===== src/rtl/fetch_unit.sv =====
// Instruction fetch stage: PC register, single-outstanding imem request port, IF/ID register.
// Optional `FETCH_PERF_CNT_EN adds stall/flush performance counters.
module fetch_unit #(
   parameter logic [31:0] RESET_PC  = 32'h0000_0000,
   parameter logic [31:0] NOP_INSTR = 32'h0000_0013
) (
   input  logic        clk,
   input  logic        rst,
   input  logic        hazard_fe_enable,
   input  logic        hazard_if_id_clear,
   input  logic        ex_redirect_en,
   input  logic [31:0] ex_redirect_pc,
   output logic        imem_req,
   output logic [31:0] imem_addr,
   input  logic        imem_rvalid,
   input  logic [31:0] imem_rdata,
   output logic        if_id_valid,
   output logic [31:0] if_id_instr,
   output logic [31:0] if_id_pc,
   output logic [31:0] if_id_pc_plus4,
   output logic        fetch_busy,
   output logic [2:0]  dbg_state
`ifdef FETCH_PERF_CNT_EN
   ,
   output logic [31:0] perf_stall_cycles,
   output logic [31:0] perf_flush_count
`endif
);

   // Handshake: imem_req is a one-cycle strobe, accepted in the cycle it is high;
   // imem_rvalid qualifies imem_rdata for exactly one cycle per accepted request.
   localparam logic [2:0] S_IDLE  = 3'd0;
   localparam logic [2:0] S_FETCH = 3'd1;
   localparam logic [2:0] S_WAIT  = 3'd2;
   localparam logic [2:0] S_HOLD  = 3'd3;
   localparam logic [2:0] S_KILL  = 3'd4;

   logic [2:0]  r_state;
   logic [31:0] r_pc;
   logic [31:0] r_buf;
   logic        r_if_id_valid;
   logic [31:0] r_if_id_instr;
   logic [31:0] r_if_id_pc;

   logic [2:0]  w_next_state;
   logic [31:0] w_next_pc;
   logic        w_req;
   logic [31:0] w_addr;
   logic        w_buf_load;
   logic        w_avail;
   logic [31:0] w_avail_instr;
   logic        w_consume;
   logic [31:0] w_pc_plus4;

   assign w_pc_plus4    = r_pc + 32'd4;
   assign w_avail       = ((r_state == S_WAIT) && imem_rvalid) || (r_state == S_HOLD);
   assign w_avail_instr = (r_state == S_HOLD) ? r_buf : imem_rdata;
   assign w_consume     = !ex_redirect_en && !hazard_if_id_clear && hazard_fe_enable && w_avail;

   always_comb begin
      w_next_state = r_state;
      w_next_pc    = r_pc;
      w_req        = 1'b0;
      w_addr       = r_pc;
      w_buf_load   = 1'b0;
      case (r_state)
         S_IDLE: w_next_state = S_FETCH;
         S_FETCH: begin
            w_req        = 1'b1;
            w_addr       = ex_redirect_en ? ex_redirect_pc : r_pc;
            w_next_pc    = w_addr;
            w_next_state = S_WAIT;
         end
         S_WAIT: begin
            if (!imem_rvalid) begin
               if (ex_redirect_en) begin
                  w_next_pc    = ex_redirect_pc;
                  w_next_state = S_KILL;
               end
            end else if (ex_redirect_en) begin
               w_req     = 1'b1;
               w_addr    = ex_redirect_pc;
               w_next_pc = ex_redirect_pc;
            end else if (w_consume) begin
               w_req     = 1'b1;
               w_addr    = w_pc_plus4;
               w_next_pc = w_pc_plus4;
            end else begin
               w_buf_load   = 1'b1;
               w_next_state = S_HOLD;
            end
         end
         S_HOLD: begin
            if (ex_redirect_en) begin
               w_req        = 1'b1;
               w_addr       = ex_redirect_pc;
               w_next_pc    = ex_redirect_pc;
               w_next_state = S_WAIT;
            end else if (w_consume) begin
               w_req        = 1'b1;
               w_addr       = w_pc_plus4;
               w_next_pc    = w_pc_plus4;
               w_next_state = S_WAIT;
            end
         end
         S_KILL: begin
            // The stale response is dropped; the refetch follows the newest redirect.
            if (ex_redirect_en) w_next_pc = ex_redirect_pc;
            if (imem_rvalid) begin
               w_req        = 1'b1;
               w_addr       = ex_redirect_en ? ex_redirect_pc : r_pc;
               w_next_pc    = w_addr;
               w_next_state = S_WAIT;
            end
         end
         default: w_next_state = S_IDLE;
      endcase
   end

   always_ff @(posedge clk or posedge rst) begin
      if (rst) begin
         r_state <= S_IDLE;
         r_pc    <= RESET_PC;
         r_buf   <= 32'd0;
      end else begin
         r_state <= w_next_state;
         r_pc    <= w_next_pc;
         if (w_buf_load) r_buf <= imem_rdata;
      end
   end

   always_ff @(posedge clk or posedge rst) begin
      if (rst) begin
         r_if_id_valid <= 1'b0;
         r_if_id_instr <= NOP_INSTR;
         r_if_id_pc    <= 32'd0;
      end else if (ex_redirect_en || hazard_if_id_clear) begin
         r_if_id_valid <= 1'b0;
         r_if_id_instr <= NOP_INSTR;
      end else if (hazard_fe_enable) begin
         if (w_avail) begin
            r_if_id_valid <= 1'b1;
            r_if_id_instr <= w_avail_instr;
            r_if_id_pc    <= r_pc;
         end else begin
            r_if_id_valid <= 1'b0;
            r_if_id_instr <= NOP_INSTR;
         end
      end
   end

`ifdef FETCH_PERF_CNT_EN
   logic [31:0] r_stall_cnt;
   logic [31:0] r_flush_cnt;

   always_ff @(posedge clk or posedge rst) begin
      if (rst) begin
         r_stall_cnt <= 32'd0;
         r_flush_cnt <= 32'd0;
      end else begin
         if (!hazard_fe_enable) r_stall_cnt <= r_stall_cnt + 32'd1;
         if (ex_redirect_en)    r_flush_cnt <= r_flush_cnt + 32'd1;
      end
   end

   assign perf_stall_cycles = r_stall_cnt;
   assign perf_flush_count  = r_flush_cnt;
`endif

   assign imem_req       = w_req;
   assign imem_addr      = w_addr;
   assign if_id_valid    = r_if_id_valid;
   assign if_id_instr    = r_if_id_instr;
   assign if_id_pc       = r_if_id_pc;
   assign if_id_pc_plus4 = r_if_id_pc + 32'd4;
   assign fetch_busy     = (r_state == S_FETCH) || (r_state == S_KILL) ||
                           ((r_state == S_WAIT) && !imem_rvalid);
   assign dbg_state      = r_state;

endmodule

===== config.mk =====
export PLATFORM = ihp-sg13g2
export DESIGN_NAME = fetch_unit
export DESIGN_NICKNAME = d
export VERILOG_FILES = /design/src/rtl/fetch_unit.sv
export SDC_FILE = /design/constraint.sdc
export NUM_CORES = 1
export LEC_CHECK = 0
export ABC_CLOCK_PERIOD_IN_PS = 6100
export BUFFER_PORTS_ARGS = -buffer_cell sg13g2_buf_2
export CORE_ASPECT_RATIO = 2
export CORE_MARGIN = 35
export CORE_UTILIZATION = 45
export DETAILED_ROUTE_END_ITERATION = 7
export GPL_ROUTABILITY_DRIVEN = 0
export GPL_TIMING_DRIVEN = 0
export MAX_ROUTING_LAYER = Metal4
export PLACE_DENSITY = 0.66
export SYNTH_ARGS = -nofsm -noshare
export SYNTH_HDL_FRONTEND = slang
export SYNTH_SLANG_ARGS = --single-unit

===== constraint.sdc =====
create_clock -name clk -period 6.1 [get_ports clk]
set_input_delay 1.22 -clock clk [delete_from_list [all_inputs] [get_ports clk]]
set_output_delay 1.22 -clock clk [all_outputs]
set_load 0.005 [all_outputs]

Word level (Yosys, flattened, before mapping)
Cells that the tools add are included.

storage, ports and cells
  logic and storage cells = 68
  bits in registers = 132

operators by class
  equality and inequality tests = 9
  reduce and logical (&&, ||, !) cells = 18
  multiplexer cells = 32
  bitwise gates (word level) = 1
  add/sub/neg operators = 2

operator list
  operator                                                          number
  32-bit two-way mux                                                10
  32-bit case mux with 4 select lines                               1
  32-bit case mux with 3 select lines                               1
  32-bit by 3-bit adder with 32-bit output (second input constant)  2
  3-bit two-way mux                                                 7
  3-bit case mux with 5 select lines                                1
  3-bit != test (second input constant)                             4
  1-bit two-way mux                                                 11
  3-bit by 2-bit == test with 1-bit output (second input constant)  2
  1-bit logical AND                                                 5
  5-bit AND reduction                                               1
  1-bit logical OR                                                  4
  1-bit case mux with 4 select lines                                1
  3-bit by 1-bit == test with 1-bit output (second input constant)  1
  3-bit == test (second input constant)                             1
  1-bit zero test                                                   3
  3-bit zero test                                                   1
  3-bit AND reduction                                               1
  3-bit nonzero test                                                1
  2-bit != test (second input constant)                             1
  2-bit nonzero test                                                1
  2-bit OR reduction                                                1
  1-bit inverter                                                    1

Logic depth before layout (Yosys ltp)
Gate-level depths: netlist of run 1.

  depth after elaboration = 8
  mapped depth = 9
  depth with buffers taken out = 5

Worst setup path after synthesis of run 1
Ideal clock, no wire load.

  path type = input to output
  from = input hazard_if_id_clear
  to = output imem_addr[30]
  setup slack = 2.768 ns
  stages on the path = 7
  arrival time = 2.112 ns
  path through = nand2b_1 -> buf_2 -> nor4_2 -> and3_1 -> buf_4 -> nand4_1 -> nand3_1

between the ends
  cells in the longest elaborated chain, start to end = 8

ends and longest elaborated chain
  what                                     line  source
  from (decl)                              10    input logic hazard_if_id_clear,
  1-bit zero test (*)                      58    assign w_consume = !ex_redirect_en && !hazard_if_id_clear && hazard_fe_enable && w_avail;
  1-bit logical AND (*) (3 in a row)       58
  32-bit two-way mux (*) (2 in a row)      n/a
  32-bit two-way mux                       75    if (!imem_rvalid) begin
  32-bit case mux with 4 select lines (*)  66    case (r_state)
  to (decl)                                14    output logic [31:0] imem_addr,

Mark *: on every way between the ends. The rest lies on a longest branch, timed or not.

Worst setup path after layout of run 1
  from = input imem_rvalid
  to = output imem_addr[30]

between the ends
  cells in the longest elaborated chain, start to end = 7
  elaborated cells on any way between the ends = 8

ends and longest elaborated chain
  what                                     line  source
  from (decl)                              15    input logic imem_rvalid,
  1-bit logical AND                        56    assign w_avail = ((r_state == S_WAIT) && imem_rvalid) || (r_state == S_HOLD);
  1-bit logical OR                         56
  1-bit logical AND                        58
  32-bit two-way mux (2 in a row)          n/a
  32-bit two-way mux                       75
  32-bit case mux with 4 select lines (*)  66

Marked as above.

==> results.sh, run 1 <==
export IMPL_status="complete, but fails checks"
export IMPL_violations="fanout limit"
export IMPL_grt_pass1_wl_um=63400
export IMPL_cap_violations=0
export IMPL_initial_utilization_pct=46.1
export IMPL_hold_buffers=0
export IMPL_dp_final_hpwl_um=36300
export IMPL_timing_critical_path_required_ns=4.88
export IMPL_drive_gt1_share_pct=24.2
export IMPL_end_kind="output pin"
export IMPL_worstPathMaxFanout=8
export IMPL_yosysSeqAreaShare_pct=45.4
export IMPL_grt_util_all_layers_pct=12.8
export IMPL_rows=65
export IMPL_cts_clk_slew_worst_paths_ns=0.02
export IMPL_clk_path_buf_depth=3
export IMPL_slowest_stage="buf_1"
export IMPL_grt_pass1_vias=7679
export IMPL_worstMarginPinSlew_ns=0.515
export IMPL_wl_um=44800
export IMPL_rsz0062_at_grt="false"
export IMPL_clk_latency_ns=0.37
export IMPL_p_leak_nw=917
export IMPL_power_mw=4.46
export IMPL_globalRouteOverflowTotal=0
export IMPL_hold_path_depth=2
export IMPL_finClkSkew_ns=0.00790
export IMPL_fmax_mhz=250
export IMPL_antenna_found_initial=0
export IMPL_pin_count=204
export IMPL_crit_arrival_ns=2.77
export IMPL_synth_ff_type="dfrbpq_1"
export IMPL_crit_top_cell="buf_1"
export IMPL_syn_area_per_cell_um2=16.6
export IMPL_num_tap_cells=0
export IMPL_htreeDepth=5
export IMPL_die_h_um=322
export IMPL_yosysMostFrequentCell="dfrbpq_1"
export IMPL_portBuffers=202
export IMPL_drv_fanout=1
export IMPL_cts_sinks=132
export IMPL_die_w_um=196
export IMPL_first_pass_iters=5
export IMPL_hold_path_class="reg -> reg"
export IMPL_die_area_mm2=0.0630
export IMPL_crit_type="in -> out"
export IMPL_ys_top_cells_by_count="132 x dfrbpq_1, 97 x mux2_1, 69 x a22oi_1"
export IMPL_synth_area_top_cells="dfrbpq_1 45%, mux2_1 12%, a22oi_1 5.3%"
export IMPL_path_cells="buf_2, nor2_1, buf_2, nor3_1, buf_1, buf_1, buf_1, buf_1, and2_1, o21ai_1, nand3_1, buf_2"
export IMPL_area_growth_pct=27.3
export IMPL_vias=7895
export IMPL_synthDominantCellAreaShare_pct=45.4
export IMPL_cts_buffers=49
export IMPL_cts_setup_buffers=0
export IMPL_wl_per_cell_um=37.7
export IMPL_period_needed_ns=3.99
export IMPL_r2r_slack_ns=3.98
export IMPL_via_per_inst=6.66
export IMPL_power_density_mw_per_mm2=246
export IMPL_cts_resized_gates=0
export IMPL_synth_nets=927
export IMPL_setup_viol=0
export IMPL_drc=0
export IMPL_netlist_instances=857
export IMPL_synth_cell_types=35
export IMPL_synth_largest_area_cell="dfrbpq_1"
export IMPL_finalMaxSlewViolations=0
export IMPL_r2r_worst_path_cells=12
export IMPL_peakVddDrop_v=0.00923
export IMPL_synth_warnings=1
export IMPL_core_area_mm2=0.0309
export IMPL_drt_iter0_drc=583
export IMPL_ant_nets=0
export IMPL_cts_root_buf="buf_8"
export IMPL_slew_headroom_pct=79.5
export IMPL_start_kind="primary input"
export IMPL_hold_viol=0
export IMPL_cts_tree="built"
export IMPL_ys_ff_latch=132
export IMPL_nFillCells=1688
export IMPL_grt_max_degree=17
export IMPL_n_antenna_cell=0
export IMPL_slowest_delay_ns=0.26
export IMPL_final_period_utilization_pct=65.5
export IMPL_syn_cell_area_mm2=0.0142
export IMPL_final_nets=1254
export IMPL_setup_tns_ns=0
==> per-stage QoR <==
stage,worst slack [ns],cells,area (um2),hold slack (ns),util (%)
CTS,2.15,1186,18100,0.313,58.7
finish,2.11,1186,18100,0.312,58.7
global placement,1.39,1059,16100,0.300,52.0
global route,2.01,1186,18100,0.321,58.7
detailed placement,2.15,1133,16600,0.305,53.8
floorplan,2.42,857,14200,0.293,-
==> flip-flops by register name (all words and copies together) (netlist names) <==
| signal | cells |
|---|---|
| dbg_state | 3 |
| if_id_instr | 32 |
| if_id_pc | 32 |
| if_id_valid | 1 |
| r_buf | 32 |
| r_pc | 32 |
==> power by group <==
part | internal [mW] | switching, mW
clock | 0.778 | 0.327
sequential | 1.63 | 0.166
combinational | 0.713 | 0.850
total | 3.12 | 1.34
==> cells by family after synthesis <==
group	synth area share [%]
AND/OR/NAND/NOR	18.3
multiplexers	12.5
XOR/XNOR	3.36
AO/OA/AOI/OAI	12.1
buffers and inverters	8.29
flip-flops	45.4
==> routing by layer <==
metal / vias up / routed length [um] / global-route usage (%)
Metal3: 385 / 18700 / 13.5
Metal4: 0 / 3950 / 1.81
Metal5: - / 0 / -
Metal1: 3813 / - / -
Metal2: 3697 / 22100 / 23.0
==> layout make-up <==
cell class	count	area, um2	share of cell area, %
multi-input combinational	572	6600	36.4
buffer	93	855	4.71
timing repair buffer	276	2370	13.1
sequential	132	6470	35.6
clock buffer	49	1500	8.29
clock inverter	4	21.8	0.120
inverter	60	327	1.80
==> worst max-delay path: cells and delay by family <==
| family | cells | cell delay [ns] |
|---|---|---|
| AO/OA/AOI/OAI | 1 | 0.06 |
| buffers and inverters | 7 | 1.11 |
| AND/OR/NAND/NOR | 4 | 0.38 |
==> final timing paths <==
check	from	to
worst min-delay path	if_id_instr[17]	if_id_instr[17]
min in group asynchronous	rst	r_buf[4]
worst max register to register	dbg_state[1]	if_id_instr[5]
max in group asynchronous	rst	r_buf[31]
worst min register to register	if_id_instr[17]	if_id_instr[17]
worst max-delay path	imem_rvalid	imem_addr[30]
==> cells in the final DEF, fill, tap and decap left out, drive strengths merged, types with 12 or more instances in the layout <==
cell type	Yosys	final
mux2	98	98
nor2	29	29
nand4	34	34
a21oi	32	32
nand2b	23	23
buf	93	418
nand3	56	56
and2	12	12
inv	60	64
a22oi	69	69
nor4	16	16
nand2	41	41
dfrbpq	132	132
nor3	17	17
o21ai	55	55
xnor2	25	25
No activity file was read; power rests on OpenSTA's default activity.
==> inputs of run 2 (changes only) <==
--- a/config.mk
+++ b/config.mk
@@ -5,7 +5,7 @@
 export SDC_FILE = /design/constraint.sdc
 export NUM_CORES = 1
 export LEC_CHECK = 0
-export ABC_CLOCK_PERIOD_IN_PS = 6100
+export ABC_CLOCK_PERIOD_IN_PS = 3240
 export BUFFER_PORTS_ARGS = -buffer_cell sg13g2_buf_2
 export CORE_ASPECT_RATIO = 2
 export CORE_MARGIN = 35
@@ -14,7 +14,7 @@
 export GPL_ROUTABILITY_DRIVEN = 0
 export GPL_TIMING_DRIVEN = 0
 export MAX_ROUTING_LAYER = Metal4
-export PLACE_DENSITY = 0.66
+export PLACE_DENSITY = 0.69
 export SYNTH_ARGS = -nofsm -noshare
 export SYNTH_HDL_FRONTEND = slang
 export SYNTH_SLANG_ARGS = --single-unit
==> constraint.sdc (replaced) <==
create_clock -name clk -period 3.24 [get_ports clk]
set_input_delay 0.648 -clock clk [delete_from_list [all_inputs] [get_ports clk]]
set_output_delay 0.648 -clock clk [all_outputs]
set_load 0.005 [all_outputs]
==> run 2 against run 1 <==
  * The flow still finishes with violations (fanout limit)
  * Non-clock buffer count decreased by 1
  * Critical path depth decreased by 1
  * Clock skew increased by 0.00078 ns
  * Final area about the same
  * First-iteration DRC count increased by 4.8%
  * Sequential share of layout area about the same
  * Hold slack got worse by 0.0035 ns
  * Global-route usage increased by 0.25 points
  * Worst setup slack got worse by 1.8 ns
  * Register-to-register slack got worse by 2.9 ns
  * Cell count about the same
==> results.sh, run 2 (synthesized netlist as in run 1, its figures left out) <==
export IMPL_crit_type="reg -> out"
export IMPL_cp_depth=11
export IMPL_violations="fanout limit"
export IMPL_rows=65
export IMPL_multi_input_area_mm2=0.00660
export IMPL_grt_util_all_layers_pct=13.1
export IMPL_hold_buffers=0
export IMPL_htreeDepth=5
export IMPL_p_leak_nw=916
export IMPL_portBuffers=202
export IMPL_core_area_mm2=0.0309
export IMPL_peakVddDrop_v=0.00680
export IMPL_crit_start="dbg_state[2]"
export IMPL_wl_um=45500
export IMPL_status="complete, but fails checks"
export IMPL_slowest_delay_ns=0.23
export IMPL_cts_tree="built"
export IMPL_nFillCells=1686
export IMPL_drv_fanout=1
export IMPL_hold_viol=0
export IMPL_finalMaxSlewViolations=0
export IMPL_setup_tns_ns=0
export IMPL_num_tap_cells=0
export IMPL_wl_metal2_um=22500
export IMPL_crit_arrival_ns=2.25
export IMPL_slew_headroom_pct=83.2
export IMPL_path_buf_inv=6
export IMPL_via_per_inst=6.75
export IMPL_top_layer="Metal4"
export IMPL_final_common_cell="buf_2"
export IMPL_clk_path_buf_depth=3
export IMPL_cap_violations=0
export IMPL_vias=8003
export IMPL_cts_sinks=132
export IMPL_grt_pass1_vias=7841
export IMPL_power_density_mw_per_mm2=465
export IMPL_grt_max_degree=17
export IMPL_wl_metal4_um=4330
export IMPL_first_pass_iters=5
export IMPL_die_w_um=196
export IMPL_period_needed_ns=2.90
export IMPL_fmax_mhz=345
export IMPL_drive_gt1_share_pct=24.2
export IMPL_worstMarginPinSlew_ns=0.421
export IMPL_n_antenna_cell=0
export IMPL_cts_buffers=49
export IMPL_timing_critical_path_required_ns=2.59
export IMPL_pre_cts_ws_ns=0.450
export IMPL_drc=0
export IMPL_drt_iter0_drc=611
export IMPL_grt_pass1_wl_um=65000
export IMPL_r2r_start="dbg_state[0]"
export IMPL_final_nets=1253
export IMPL_dr_wl_metal3_um=18600
export IMPL_utilization_pct=58.7
export IMPL_final_period_utilization_pct=89.6
export IMPL_path_delay_family="buffers and inverters"
export IMPL_most_common_layout_cells="216 x buf_2, 140 x buf_1, 132 x dfrbpq_1"
export IMPL_initial_utilization_pct=46.1
export IMPL_reg2reg_to="if_id_instr[0]"
export IMPL_cts_setup_buffers=0
export IMPL_path_cells="buf_4, buf_1, nand2b_1, a21o_1, buf_1, a21oi_1, buf_2, buf_1, a22oi_1, nand3_1, buf_2"
export IMPL_end_kind="output pin"
export IMPL_r2r_slack_ns=1.04
export IMPL_cts_root_buf="buf_8"
export IMPL_globalRouteOverflowTotal=0
export IMPL_hold_path_class="reg -> reg"
export IMPL_cts_resized_gates=0
export IMPL_finClkSkew_ns=0.00869
export IMPL_setup_ws_ns=0.337
export IMPL_rsz0062_at_grt="false"
export IMPL_slowest_stage="buf_1"
export IMPL_setup_viol=0
export IMPL_area_growth_pct=27.3
export IMPL_clk_latency_ns=0.37
export IMPL_endpoint="imem_addr[29]"
export IMPL_die_area_mm2=0.0630
export IMPL_pin_count=204
export IMPL_seq_area_mm2=0.00647
export IMPL_wl_per_cell_um=38.4
export IMPL_crit_top_cell="buf_1"
export IMPL_r2r_worst_path_cells=12
export IMPL_worstPathMaxFanout=8
export IMPL_antenna_found_initial=0
export IMPL_die_h_um=322
export IMPL_cts_clk_slew_worst_paths_ns=0.03
export IMPL_ant_nets=0
export IMPL_start_kind="register"
export IMPL_dp_final_hpwl_um=36900
run 2: worst min path at each step:
stage / from / endpoint / slack (ns) / depth (start not counted)
after detailed placement: if_id_valid / if_id_valid / 0.30 / 1
after floorplan: if_id_instr[0] / if_id_instr[0] / 0.29 / 2
after CTS: if_id_valid / if_id_valid / 0.31 / 1
after global routing: if_id_valid / if_id_valid / 0.32 / 1
after global placement: if_id_valid / if_id_valid / 0.30 / 1
final: if_id_valid / if_id_valid / 0.31 / 1
run 2: layout make-up:
cell class / count / share of cell area, %
multi-input cells: 572 / 36.4
flip-flops and latches: 132 / 35.7
repair buffers: 275 / 13.0
clock inverters: 4 / 0.120
plain buffers: 93 / 4.71
clock buffers: 49 / 8.29
inverters: 60 / 1.80
run 2: layer usage:
metal / up-vias / GRT usage, %
Metal1: 3818 / -
Metal2: 3774 / 24.0
Metal3: 411 / 13.3
Metal4: 0 / 1.80
Metal5: - / -
run 2: report_power, final:
group	total, mW	internal (mW)	switching [mW]
logic	2.95	1.34	1.61
registers	3.38	3.06	0.325
clock network	2.09	1.47	0.624
run 2: through the flow:
step	area, um2	power, mW	instances	hold slack [ns]
final	18100	8.42	1185	0.308
after global routing	18100	8.84	1185	0.321
after CTS	18100	8.46	1185	0.311
after detailed placement	16600	6.35	1132	0.303
after global placement	16100	6.20	1059	0.299
after floorplan	14200	4.94	857	0.293
